### config.mk
export PLATFORM = ihp-sg13g2
export DESIGN_NAME = dma_arbiter
export DESIGN_NICKNAME = d
export VERILOG_FILES = /design/src/rtl/dma_arbiter.sv
export SDC_FILE = /design/constraint.sdc
export NUM_CORES = 1
export LEC_CHECK = 0
export ABC_AREA = 0
export BUFFER_PORTS_ARGS = -buffer_cell sg13g2_buf_4
export CORE_MARGIN = 18
export CORE_UTILIZATION = 40
export CTS_CLUSTER_SIZE = 6
export DETAILED_ROUTE_END_ITERATION = 12
export GPL_TIMING_DRIVEN = 0
export PLACE_DENSITY = 0.86
export SYNTH_ARGS = -nofsm -noshare
export SYNTH_HDL_FRONTEND = slang
export SYNTH_SLANG_ARGS = --single-unit
### constraint.sdc
create_clock -name clk -period 1.4 [get_ports clk]
set_input_delay 0.28 -clock clk [delete_from_list [all_inputs] [get_ports clk]]
set_output_delay 0.28 -clock clk [all_outputs]
set_load 0.02 [all_outputs]
### src/rtl/dma_arbiter.sv
// Round-robin arbiter sharing one dma_access channel among NREQ requesters, with a
// 2-deep owner tag FIFO routing each dma_end back to its issuer. Optional macro: DMA_ARB_BURST_EN.
module dma_arbiter #(
    parameter int NREQ    = 3,
    parameter int OWNW    = 2,
    parameter int BURSTLN = 4
) (
    input  logic                 clk,
    input  logic                 rst_n,
    input  logic [NREQ-1:0]      req_in,
    input  logic [NREQ-1:0]      req_rnw,
    input  logic [NREQ*22-1:0]   req_addr,
    input  logic [NREQ*8-1:0]    req_wd,
    output logic [NREQ-1:0]      req_ack,
    output logic [NREQ-1:0]      req_end,
    output logic [7:0]           req_rd,
    output logic                 dma_req,
    output logic                 dma_rnw,
    output logic [21:0]          dma_addr,
    output logic [7:0]           dma_wd,
    input  logic                 dma_ack,
    input  logic                 dma_end,
    input  logic [7:0]           dma_rd,
    output logic [OWNW-1:0]      owner,
    output logic                 busy,
    output logic                 err
);

    typedef enum logic {IDLE, GRANT} state_t;

    state_t            state_q, state_d;
    logic [OWNW-1:0]   owner_q, owner_d;
    logic [OWNW-1:0]   last_q, last_d;
    logic [OWNW-1:0]   fifo_q [2];
    logic [OWNW-1:0]   fifo_d [2];
    logic [1:0]        cnt_q, cnt_d;
    logic              err_q, err_d;

    logic              pick_valid;
    logic [OWNW-1:0]   pick_idx;
    logic              push;
    logic              pop;
    logic              end_hit;
    logic [OWNW-1:0]   end_tag;

`ifdef DMA_ARB_BURST_EN
    localparam int BW = $clog2(BURSTLN + 1);
    logic [BW-1:0]     burst_q, burst_d;
`else
    logic              unused_burstln;
    assign unused_burstln = (BURSTLN != 0);
`endif

    // Scan descending so the nearest requester after last_q is written last and wins.
    always_comb begin
        pick_valid = 1'b0;
        pick_idx   = '0;
        for (int k = NREQ; k >= 1; k--) begin
            if (req_in[(int'(last_q) + k) % NREQ]) begin
                pick_valid = 1'b1;
                pick_idx   = OWNW'((int'(last_q) + k) % NREQ);
            end
        end
    end

    always_comb begin
        state_d  = state_q;
        owner_d  = owner_q;
        last_d   = last_q;
        req_ack  = '0;
        push     = 1'b0;
        dma_req  = 1'b0;
        dma_rnw  = 1'b0;
        dma_addr = '0;
        dma_wd   = '0;
`ifdef DMA_ARB_BURST_EN
        burst_d  = burst_q;
`endif
        case (state_q)
            IDLE: begin
                if (pick_valid) begin
                    owner_d = pick_idx;
                    state_d = GRANT;
                end
            end
            GRANT: begin
                dma_req  = req_in[owner_q] & (cnt_q != 2'd2);
                dma_rnw  = req_rnw[owner_q];
                dma_addr = req_addr[int'(owner_q)*22 +: 22];
                dma_wd   = req_wd[int'(owner_q)*8 +: 8];
                if (dma_req && dma_ack) begin
                    req_ack[owner_q] = 1'b1;
                    push             = 1'b1;
                    last_d           = owner_q;
                    state_d          = IDLE;
`ifdef DMA_ARB_BURST_EN
                    if (req_in[owner_q] && (burst_q < BW'(BURSTLN - 1))) begin
                        state_d = GRANT;
                        burst_d = burst_q + 1'b1;
                    end else begin
                        burst_d = '0;
                    end
`endif
                end else if (!req_in[owner_q]) begin
                    state_d = IDLE;
`ifdef DMA_ARB_BURST_EN
                    burst_d = '0;
`endif
                end
            end
            default: state_d = IDLE;
        endcase
    end

    // With an empty FIFO an end in the same cycle as an ack belongs to the owner being pushed.
    always_comb begin
        pop     = dma_end & (cnt_q != 2'd0);
        end_hit = dma_end & ((cnt_q != 2'd0) | push);
        end_tag = (cnt_q == 2'd0) ? owner_q : fifo_q[0];
        req_end = '0;
        if (end_hit) begin
            req_end[end_tag] = 1'b1;
        end
        req_rd  = end_hit ? dma_rd : 8'h00;
        fifo_d  = fifo_q;
        cnt_d   = cnt_q;
        if (push && dma_end) begin
            if (cnt_q != 2'd0) begin
                fifo_d[0] = owner_q;
            end
        end else if (push) begin
            fifo_d[cnt_q[0]] = owner_q;
            cnt_d            = cnt_q + 2'd1;
        end else if (pop) begin
            fifo_d[0] = fifo_q[1];
            cnt_d     = cnt_q - 2'd1;
        end
        err_d = err_q | (dma_end & ~end_hit);
    end

    always_ff @(posedge clk or negedge rst_n) begin
        if (!rst_n) begin
            state_q   <= IDLE;
            owner_q   <= '0;
            last_q    <= OWNW'(NREQ - 1);
            fifo_q[0] <= '0;
            fifo_q[1] <= '0;
            cnt_q     <= '0;
            err_q     <= 1'b0;
        end else begin
            state_q   <= state_d;
            owner_q   <= owner_d;
            last_q    <= last_d;
            fifo_q[0] <= fifo_d[0];
            fifo_q[1] <= fifo_d[1];
            cnt_q     <= cnt_d;
            err_q     <= err_d;
        end
    end

`ifdef DMA_ARB_BURST_EN
    always_ff @(posedge clk or negedge rst_n) begin
        if (!rst_n) begin
            burst_q <= '0;
        end else begin
            burst_q <= burst_d;
        end
    end
`endif

    assign owner = owner_q;
    assign busy  = (state_q == GRANT) | (cnt_q != 2'd0);
    assign err   = err_q;

endmodule

==> flow_metrics.py, run 1 <==
metrics = {
    "timing": {
        "slew_violations": 0,
        "relSlewSlack": 0.8603,
        "drv_fanout": 0,
        "fmax_mhz": 673.7,
        "hold_violations": 0,
        "hold_slack_ns": 0.2895,
        "fin_crit_sh": 1.060,
        "period_needed_ns": 1.484,
        "setup_tns_ns": -1.277,
        "rsz0062_at_grt": "yes",
        "setup_viol": 38,
        "fin_skew_ns": 0.004065,
        "worst-slew-pin-transition_ns": 0.3503,
        "worst_slack_ns": -0.08430,
    },
    "logic_synthesis": {
        "synth_cell_type_count": 25,
        "yosys-top-cells-area": "mux2_1, dfrbpq_1, a22oi_1",
        "yosys.area.top_type_share": 0.2631,
        "synth_seq_area_share": 0.2186,
        "synth_top_cell_by_area": "mux2_1",
        "ys_warn_count": 1,
        "synth_xor_area_frac": 0.005397,
        "synth_seq_cells": 12,
        "synth-simple-area-share": 0.2604,
        "syn_avg_cell_area_sq_um": 13.45,
        "synth_area_sq_um": 2691,
        "synth_comb_area_leader": "multiplexers",
        "synth_compound_area_frac": 0.1952,
        "synth_mux_area_frac": 0.2631,
        "syn_nets": 308,
        "syn_inst": 200,
    },
    "outcome": {
        "status": "finished with violations",
        "violations": "negative setup slack",
    },
    "placement": {
        "dpl_cell_area_sq_um": 5079,
        "dp_hpwl_mm": 9.598,
        "gp_congestion": 0.5647,
        "preCtsSetupSlack_ns": -0.2697,
        "port_buffers": 156,
    },
    "drt": {
        "antenna_left": 0,
        "routed_wl_mm": 12.65,
        "vias_per_cell": 5.794,
        "dr.first_iter.drc_count": 135,
        "wl_per_cell_um": 31.09,
        "drtPass1Iterations": 4,
        "vias": 2358,
        "drc": 0,
    },
    "worst_setup_path": {
        "cp_max_fo": 4,
        "cp_top_family": "compound AO/OA/AOI/OAI gates",
        "worst-path-buf-inv": 3,
        "arrival_ns": 1.20,
        "critPathLaunchType": "flop",
        "worstSetupPathType": "reg -> out",
        "reg2reg_slack_ns": 0.09,
        "cp-end-kind": "primary output",
        "max_stage_delay_ns": 0.22,
        "required_ns": 1.12,
        "path_cells": "buf_2 > nor2b_1 > a22oi_1 > buf_2 > nor2b_2 > o21ai_1 > a21oi_1 > buf_4",
        "critPathSlowestCell": "dfrbpq_2",
        "cp_common_cell": "buf_2",
    },
    "cells_and_area": {
        "syn2layout_area_growth_pct": 111.6,
        "seqCellArea_sq_um": 593.3,
        "diodes": 0,
        "fill_cells": 211,
        "utilization": 0.8790,
        "fin_area_sq_um": 5694,
        "mostFrequentLayoutCells": "buf_4, mux2_1, buf_1, nor2b_1, a22oi_1",
        "multiInputGateArea_sq_um": 1958,
        "drive_gt1_frac": 0.4816,
        "layout_commonest_cell": "buf_4",
        "nNetsFinal": 517,
    },
    "clock_network": {
        "root_buffer": "buf_4",
        "cts_sinks": 12,
        "cts_buffers": 3,
        "htreeDepth": 1,
        "clockBufferDepth": 2,
        "cts.clk_slew.worst_paths_ns": 0.05,
        "cts_tree": "done",
        "cts_hold_buf": 0,
        "clk_latency_ns": 0.17,
    },
    "job": {
        "cap_violations": 0,
    },
    "pwr": {
        "power_frac_comb": 0.793,
        "max-vdd-ir-drop_uv": 7953,
        "swShare": 0.3850,
        "switching_power_w": 0.001576,
        "internal_power_w": 0.002517,
        "p_leak_nw": 126.2,
        "pwr-share-seq": 0.168,
        "p_per_area_nw_per_um2": 718.8,
        "p_clk_frac": 0.038,
    },
    "global_route": {
        "grt_max_degree": 9,
        "grtUsageTotal": 0.1099,
        "first_global_vias": 2290,
        "antenna_found_initial": 0,
        "overflow": 0,
        "grt_pass1_wl_mm": 17.06,
    },
    "floorplan": {
        "die_h_um": 118.0,
        "initial_core_util": 0.4154,
        "taps": 0,
        "rows": 21,
        "dieArea_sq_um": 13930,
        "chipWidth_um": 118.0,
        "core_area_sq_um": 6477,
        "ios": 158,
    },
    "hold_path": {
        "hold_path.class": "in -> reg",
    },
}
## worst min-delay path: stages
cell	delay, ns
buf_4	0.06
nand4_1	0.04
o21ai_1	0.05
## stage by stage
stage | cells | power, W
3_5_place_dp | 373 | 0.003309
4_1_cts | 400 | 0.003813
5_1_grt | 407 | 0.004285
2_1_floorplan | 200 | 0.002176
6_report | 407 | 0.004093
3_3_place_gp | 356 | 0.003190
## sequential cells by signal, indices dropped and copies added, names as in the netlist
signal   count
err          1
last_q       2
cnt_q        2
owner        2
fifo_q       4
state_q      1
## cells by family after synthesis
logic type	count (synthesis)
mux	39
xor+xnor	1
buf+inv	20
flops	12
simple gates	78
compound gates	50
## worst paths after layout
kind,startpoint,endpoint,cells after the start
min in group asynchronous,rst_n,cnt_q[1],2
max in group asynchronous,rst_n,last_q[0],2
min reg2reg,err,err,1
max,owner[0],req_end[1],8
min,req_in[2],owner[1],3
max reg2reg,owner[0],fifo_q[0],8
## metal layers
| layer | GRT usage | wire length [um] | vias up |
|---|---|---|---|
| Metal4 | 0.001715 | 460 | 0 |
| Metal5 | 0 | 0 | - |
| Metal1 | - | - | 1142 |
| Metal2 | 0.2871 | 6800 | 1136 |
| Metal3 | 0.1663 | 5391 | 80 |
## cell usage after synthesis (all sizes together)
master / instances
nor2b: 36
nand2b: 5
xnor2: 1
a21oi: 6
nor2: 8
dfrbpq: 12
a21o: 2
o21ai: 9
nand2: 7
and2: 13
nand3b: 2
inv: 5
nand4: 1
a22oi: 33
nor3: 3
buf: 15
nand3: 2
or2: 1
mux2: 39
## timing repair
item,4_1_cts,5_1_grt
gates cloned,0,0
pin swaps,12,36
resized for setup,41,18
setup buffers,24,10
setup endpoints to repair,45,48
## power groups by stage
stage | logic (W) | clock network [W] | registers [W]
after floorplan | 0.00150 | 0 | 0.000679
after global placement | 0.00250 | 0 | 0.000686
after detailed placement | 0.00262 | 0 | 0.000690
after global routing | 0.00342 | 0.000169 | 0.000697
after CTS | 0.00297 | 0.000154 | 0.000687
final | 0.00325 | 0.000157 | 0.000689
## layout make-up
class,count,share of cell area
multi-input cells,168,0.3438
flip-flops and latches,12,0.1042
inverters,5,0.005099
clock buffers,3,0.007648
repair buffers,204,0.5073
plain buffers,15,0.03187
Power figures use the tool's default switching activity.
==> run 2: changes to the inputs <==
--- a/config.mk
+++ b/config.mk
@@ -7,6 +7,7 @@
 export LEC_CHECK = 0
 export ABC_AREA = 0
 export BUFFER_PORTS_ARGS = -buffer_cell sg13g2_buf_4
+export CORE_ASPECT_RATIO = 0.8
 export CORE_MARGIN = 18
 export CORE_UTILIZATION = 40
 export CTS_CLUSTER_SIZE = 6
@@ -16,3 +17,4 @@
 export SYNTH_ARGS = -nofsm -noshare
 export SYNTH_HDL_FRONTEND = slang
 export SYNTH_SLANG_ARGS = --single-unit
+export TNS_END_PERCENT = 50
==> constraint.sdc (replaced) <==
create_clock -name clk -period 1.4 [get_ports clk]
set_input_delay 0.14 -clock clk [delete_from_list [all_inputs] [get_ports clk]]
set_output_delay 0.14 -clock clk [all_outputs]
set_load 0.02 [all_outputs]
==> run 2 against run 1 <==
  * The flow now finishes without violations
  * Clock skew shrank 0.0033 ns
  * Highest routed layer unchanged
  * First-iteration DRC count shrank 40%
  * Non-clock buffer count shrank 18
  * Sequential share of layout area grew 0.68 points
  * Utilization shrank 6.3 points
  * Worst hold slack lost 0.14 ns
  * Critical path depth is the same
  * Routed wire length shrank 14%
==> flow_metrics.py, run 2 (synthesis results as in run 1) <==
metrics = {
    "drt": {
        "wl_per_cell_um": 27.90,
        "drc": 0,
        "dr.first_iter.drc_count": 81,
        "wl_metal3_mm": 4.724,
        "vias_per_cell": 5.270,
        "vias": 2050,
        "dr_wl_metal4_um": 188,
        "routed_wl_mm": 10.85,
        "drtPass1Iterations": 4,
        "antenna_left": 0,
        "metal2_length_mm": 5.941,
    },
    "placement": {
        "dpl_cell_area_sq_um": 5079,
        "gp_congestion": 0.5954,
        "dp_hpwl_mm": 9.252,
        "place_inst": 373,
        "port_buffers": 156,
    },
    "global_route": {
        "first_global_vias": 2094,
        "overflow": 0,
        "grt_max_degree": 9,
        "metal4_usage": 0,
        "use_metal2": 0.2532,
        "grt_pass1_wl_mm": 15.42,
        "top_usage_layer": "Metal2",
        "antenna_found_initial": 0,
        "grtUsageTotal": 0.09934,
        "use_metal3": 0.1545,
    },
    "timing": {
        "hold_violations": 0,
        "period_needed_ns": 1.370,
        "slew_violations": 0,
        "setup_tns_ns": 0,
        "worst-slew-pin-transition_ns": 0.2892,
        "drv_fanout": 0,
        "relSlewSlack": 0.8846,
        "setup_viol": 0,
        "fmax_mhz": 729.9,
        "fin_crit_sh": 0.9787,
        "fin_skew_ns": 0.0007840,
        "rsz0062_at_grt": "yes",
    },
    "pwr": {
        "max-vdd-ir-drop_uv": 6566,
        "p_per_area_nw_per_um2": 685.6,
        "total_power_w": 0.003665,
        "p_leak_nw": 134.2,
    },
    "floorplan": {
        "die_h_um": 109.4,
        "ios": 158,
        "taps": 0,
        "dieArea_sq_um": 13970,
        "chipWidth_um": 127.7,
        "core_area_sq_um": 6550,
        "rows": 19,
        "initial_core_util": 0.4108,
    },
    "cells_and_area": {
        "drive_gt1_frac": 0.4756,
        "top_register": "fifo_q",
        "seqCellArea_sq_um": 593.3,
        "utilization": 0.8161,
        "fin_area_sq_um": 5345,
        "mostFrequentLayoutCells": "buf_4, mux2_1, nor2b_1, a22oi_1, buf_1",
        "diodes": 0,
        "nNetsFinal": 499,
        "multiInputGateArea_sq_um": 1956,
        "syn2layout_area_growth_pct": 98.65,
        "fill_cells": 285,
        "layout_commonest_cell": "buf_4",
        "largest_reg_flops": 4,
        "finalNonFillerCells": 389,
    },
    "hold_path": {
        "hold_depth": 3,
        "hold_start": "req_in[2]",
        "hold_path.class": "in -> reg",
    },
    "clock_network": {
        "htreeDepth": 1,
        "cts.clk_slew.worst_paths_ns": 0.04,
        "cts_buffers": 3,
        "root_buffer": "buf_4",
        "cts_tree": "done",
        "clockBufferDepth": 2,
        "cts_hold_buf": 0,
        "cts_sinks": 12,
        "clk_latency_ns": 0.17,
    },
    "worst_setup_path": {
        "required_ns": 1.26,
        "arrival_ns": 1.23,
        "cp_max_fo": 5,
        "worstSetupPathType": "reg -> out",
        "cp-startpoint": "owner[1]",
        "cp-end-kind": "primary output",
        "r2r_cells": 9,
        "r2r-start": "owner[1]",
        "critPathLaunchType": "flop",
    },
    "job": {
        "cap_violations": 0,
    },
    "outcome": {
        "status": "complete, no violations",
    },
}
## run 2: layer usage
| layer | up-vias | part of all wire |
|---|---|---|
| Metal1 | 1106 | - |
| Metal2 | 910 | 0.55 |
| Metal3 | 34 | 0.44 |
| Metal4 | 0 | 0.017 |
| Metal5 | - | 0 |
## run 2: what timing repair did
action	in CTS	in global routing
setup buffers	1	12
pin swaps	0	4
resized for setup	19	12
setup endpoints to repair	42	41
## run 2: path summary, 6_finish.rpt
| path | slack [ns] | endpoint |
|---|---|---|
| max | 0.03 | req_ack[0] |
| min | 0.15 | owner[1] |
| max reg2reg | 0.04 | fifo_q[2] |
| min reg2reg | 0.29 | err |
| max in group asynchronous | 0.97 | cnt_q[0] |
| min in group asynchronous | 0.29 | state_q |
## run 2: metrics by stage
step	setup slack (ns)	hold slack (ns)
after floorplan	0.2498	0.2370
after global placement	0.04081	0.2766
after detailed placement	-0.1199	0.2783
after CTS	0.001640	0.1471
after global routing	-0.05209	0.1455
final	0.02985	0.1517
## run 2: final cells by class
type	instances	area share
sequential	12	0.1110
buffer	15	0.02817
clock buffer	3	0.008147
inverter	5	0.005092
multi-input combinational	168	0.3659
timing repair buffer	186	0.4817
## run 2: worst max-delay path, cell delays in order, from the launching register on
cell and delay, ns:
dfrbpq_2 0.21, buf_1 0.08, and2_1 0.09, a22oi_1 0.11
buf_1 0.12, nor2b_2 0.09, buf_1 0.15, and2_1 0.12
buf_4 0.10
## run 2: where the power goes
group          internal, W  switching (W)  total [W]
registers         0.000620      0.0000720   0.000692
logic              0.00157        0.00126    0.00283
clock network    0.0000787      0.0000649   0.000144
total              0.00226        0.00140    0.00366
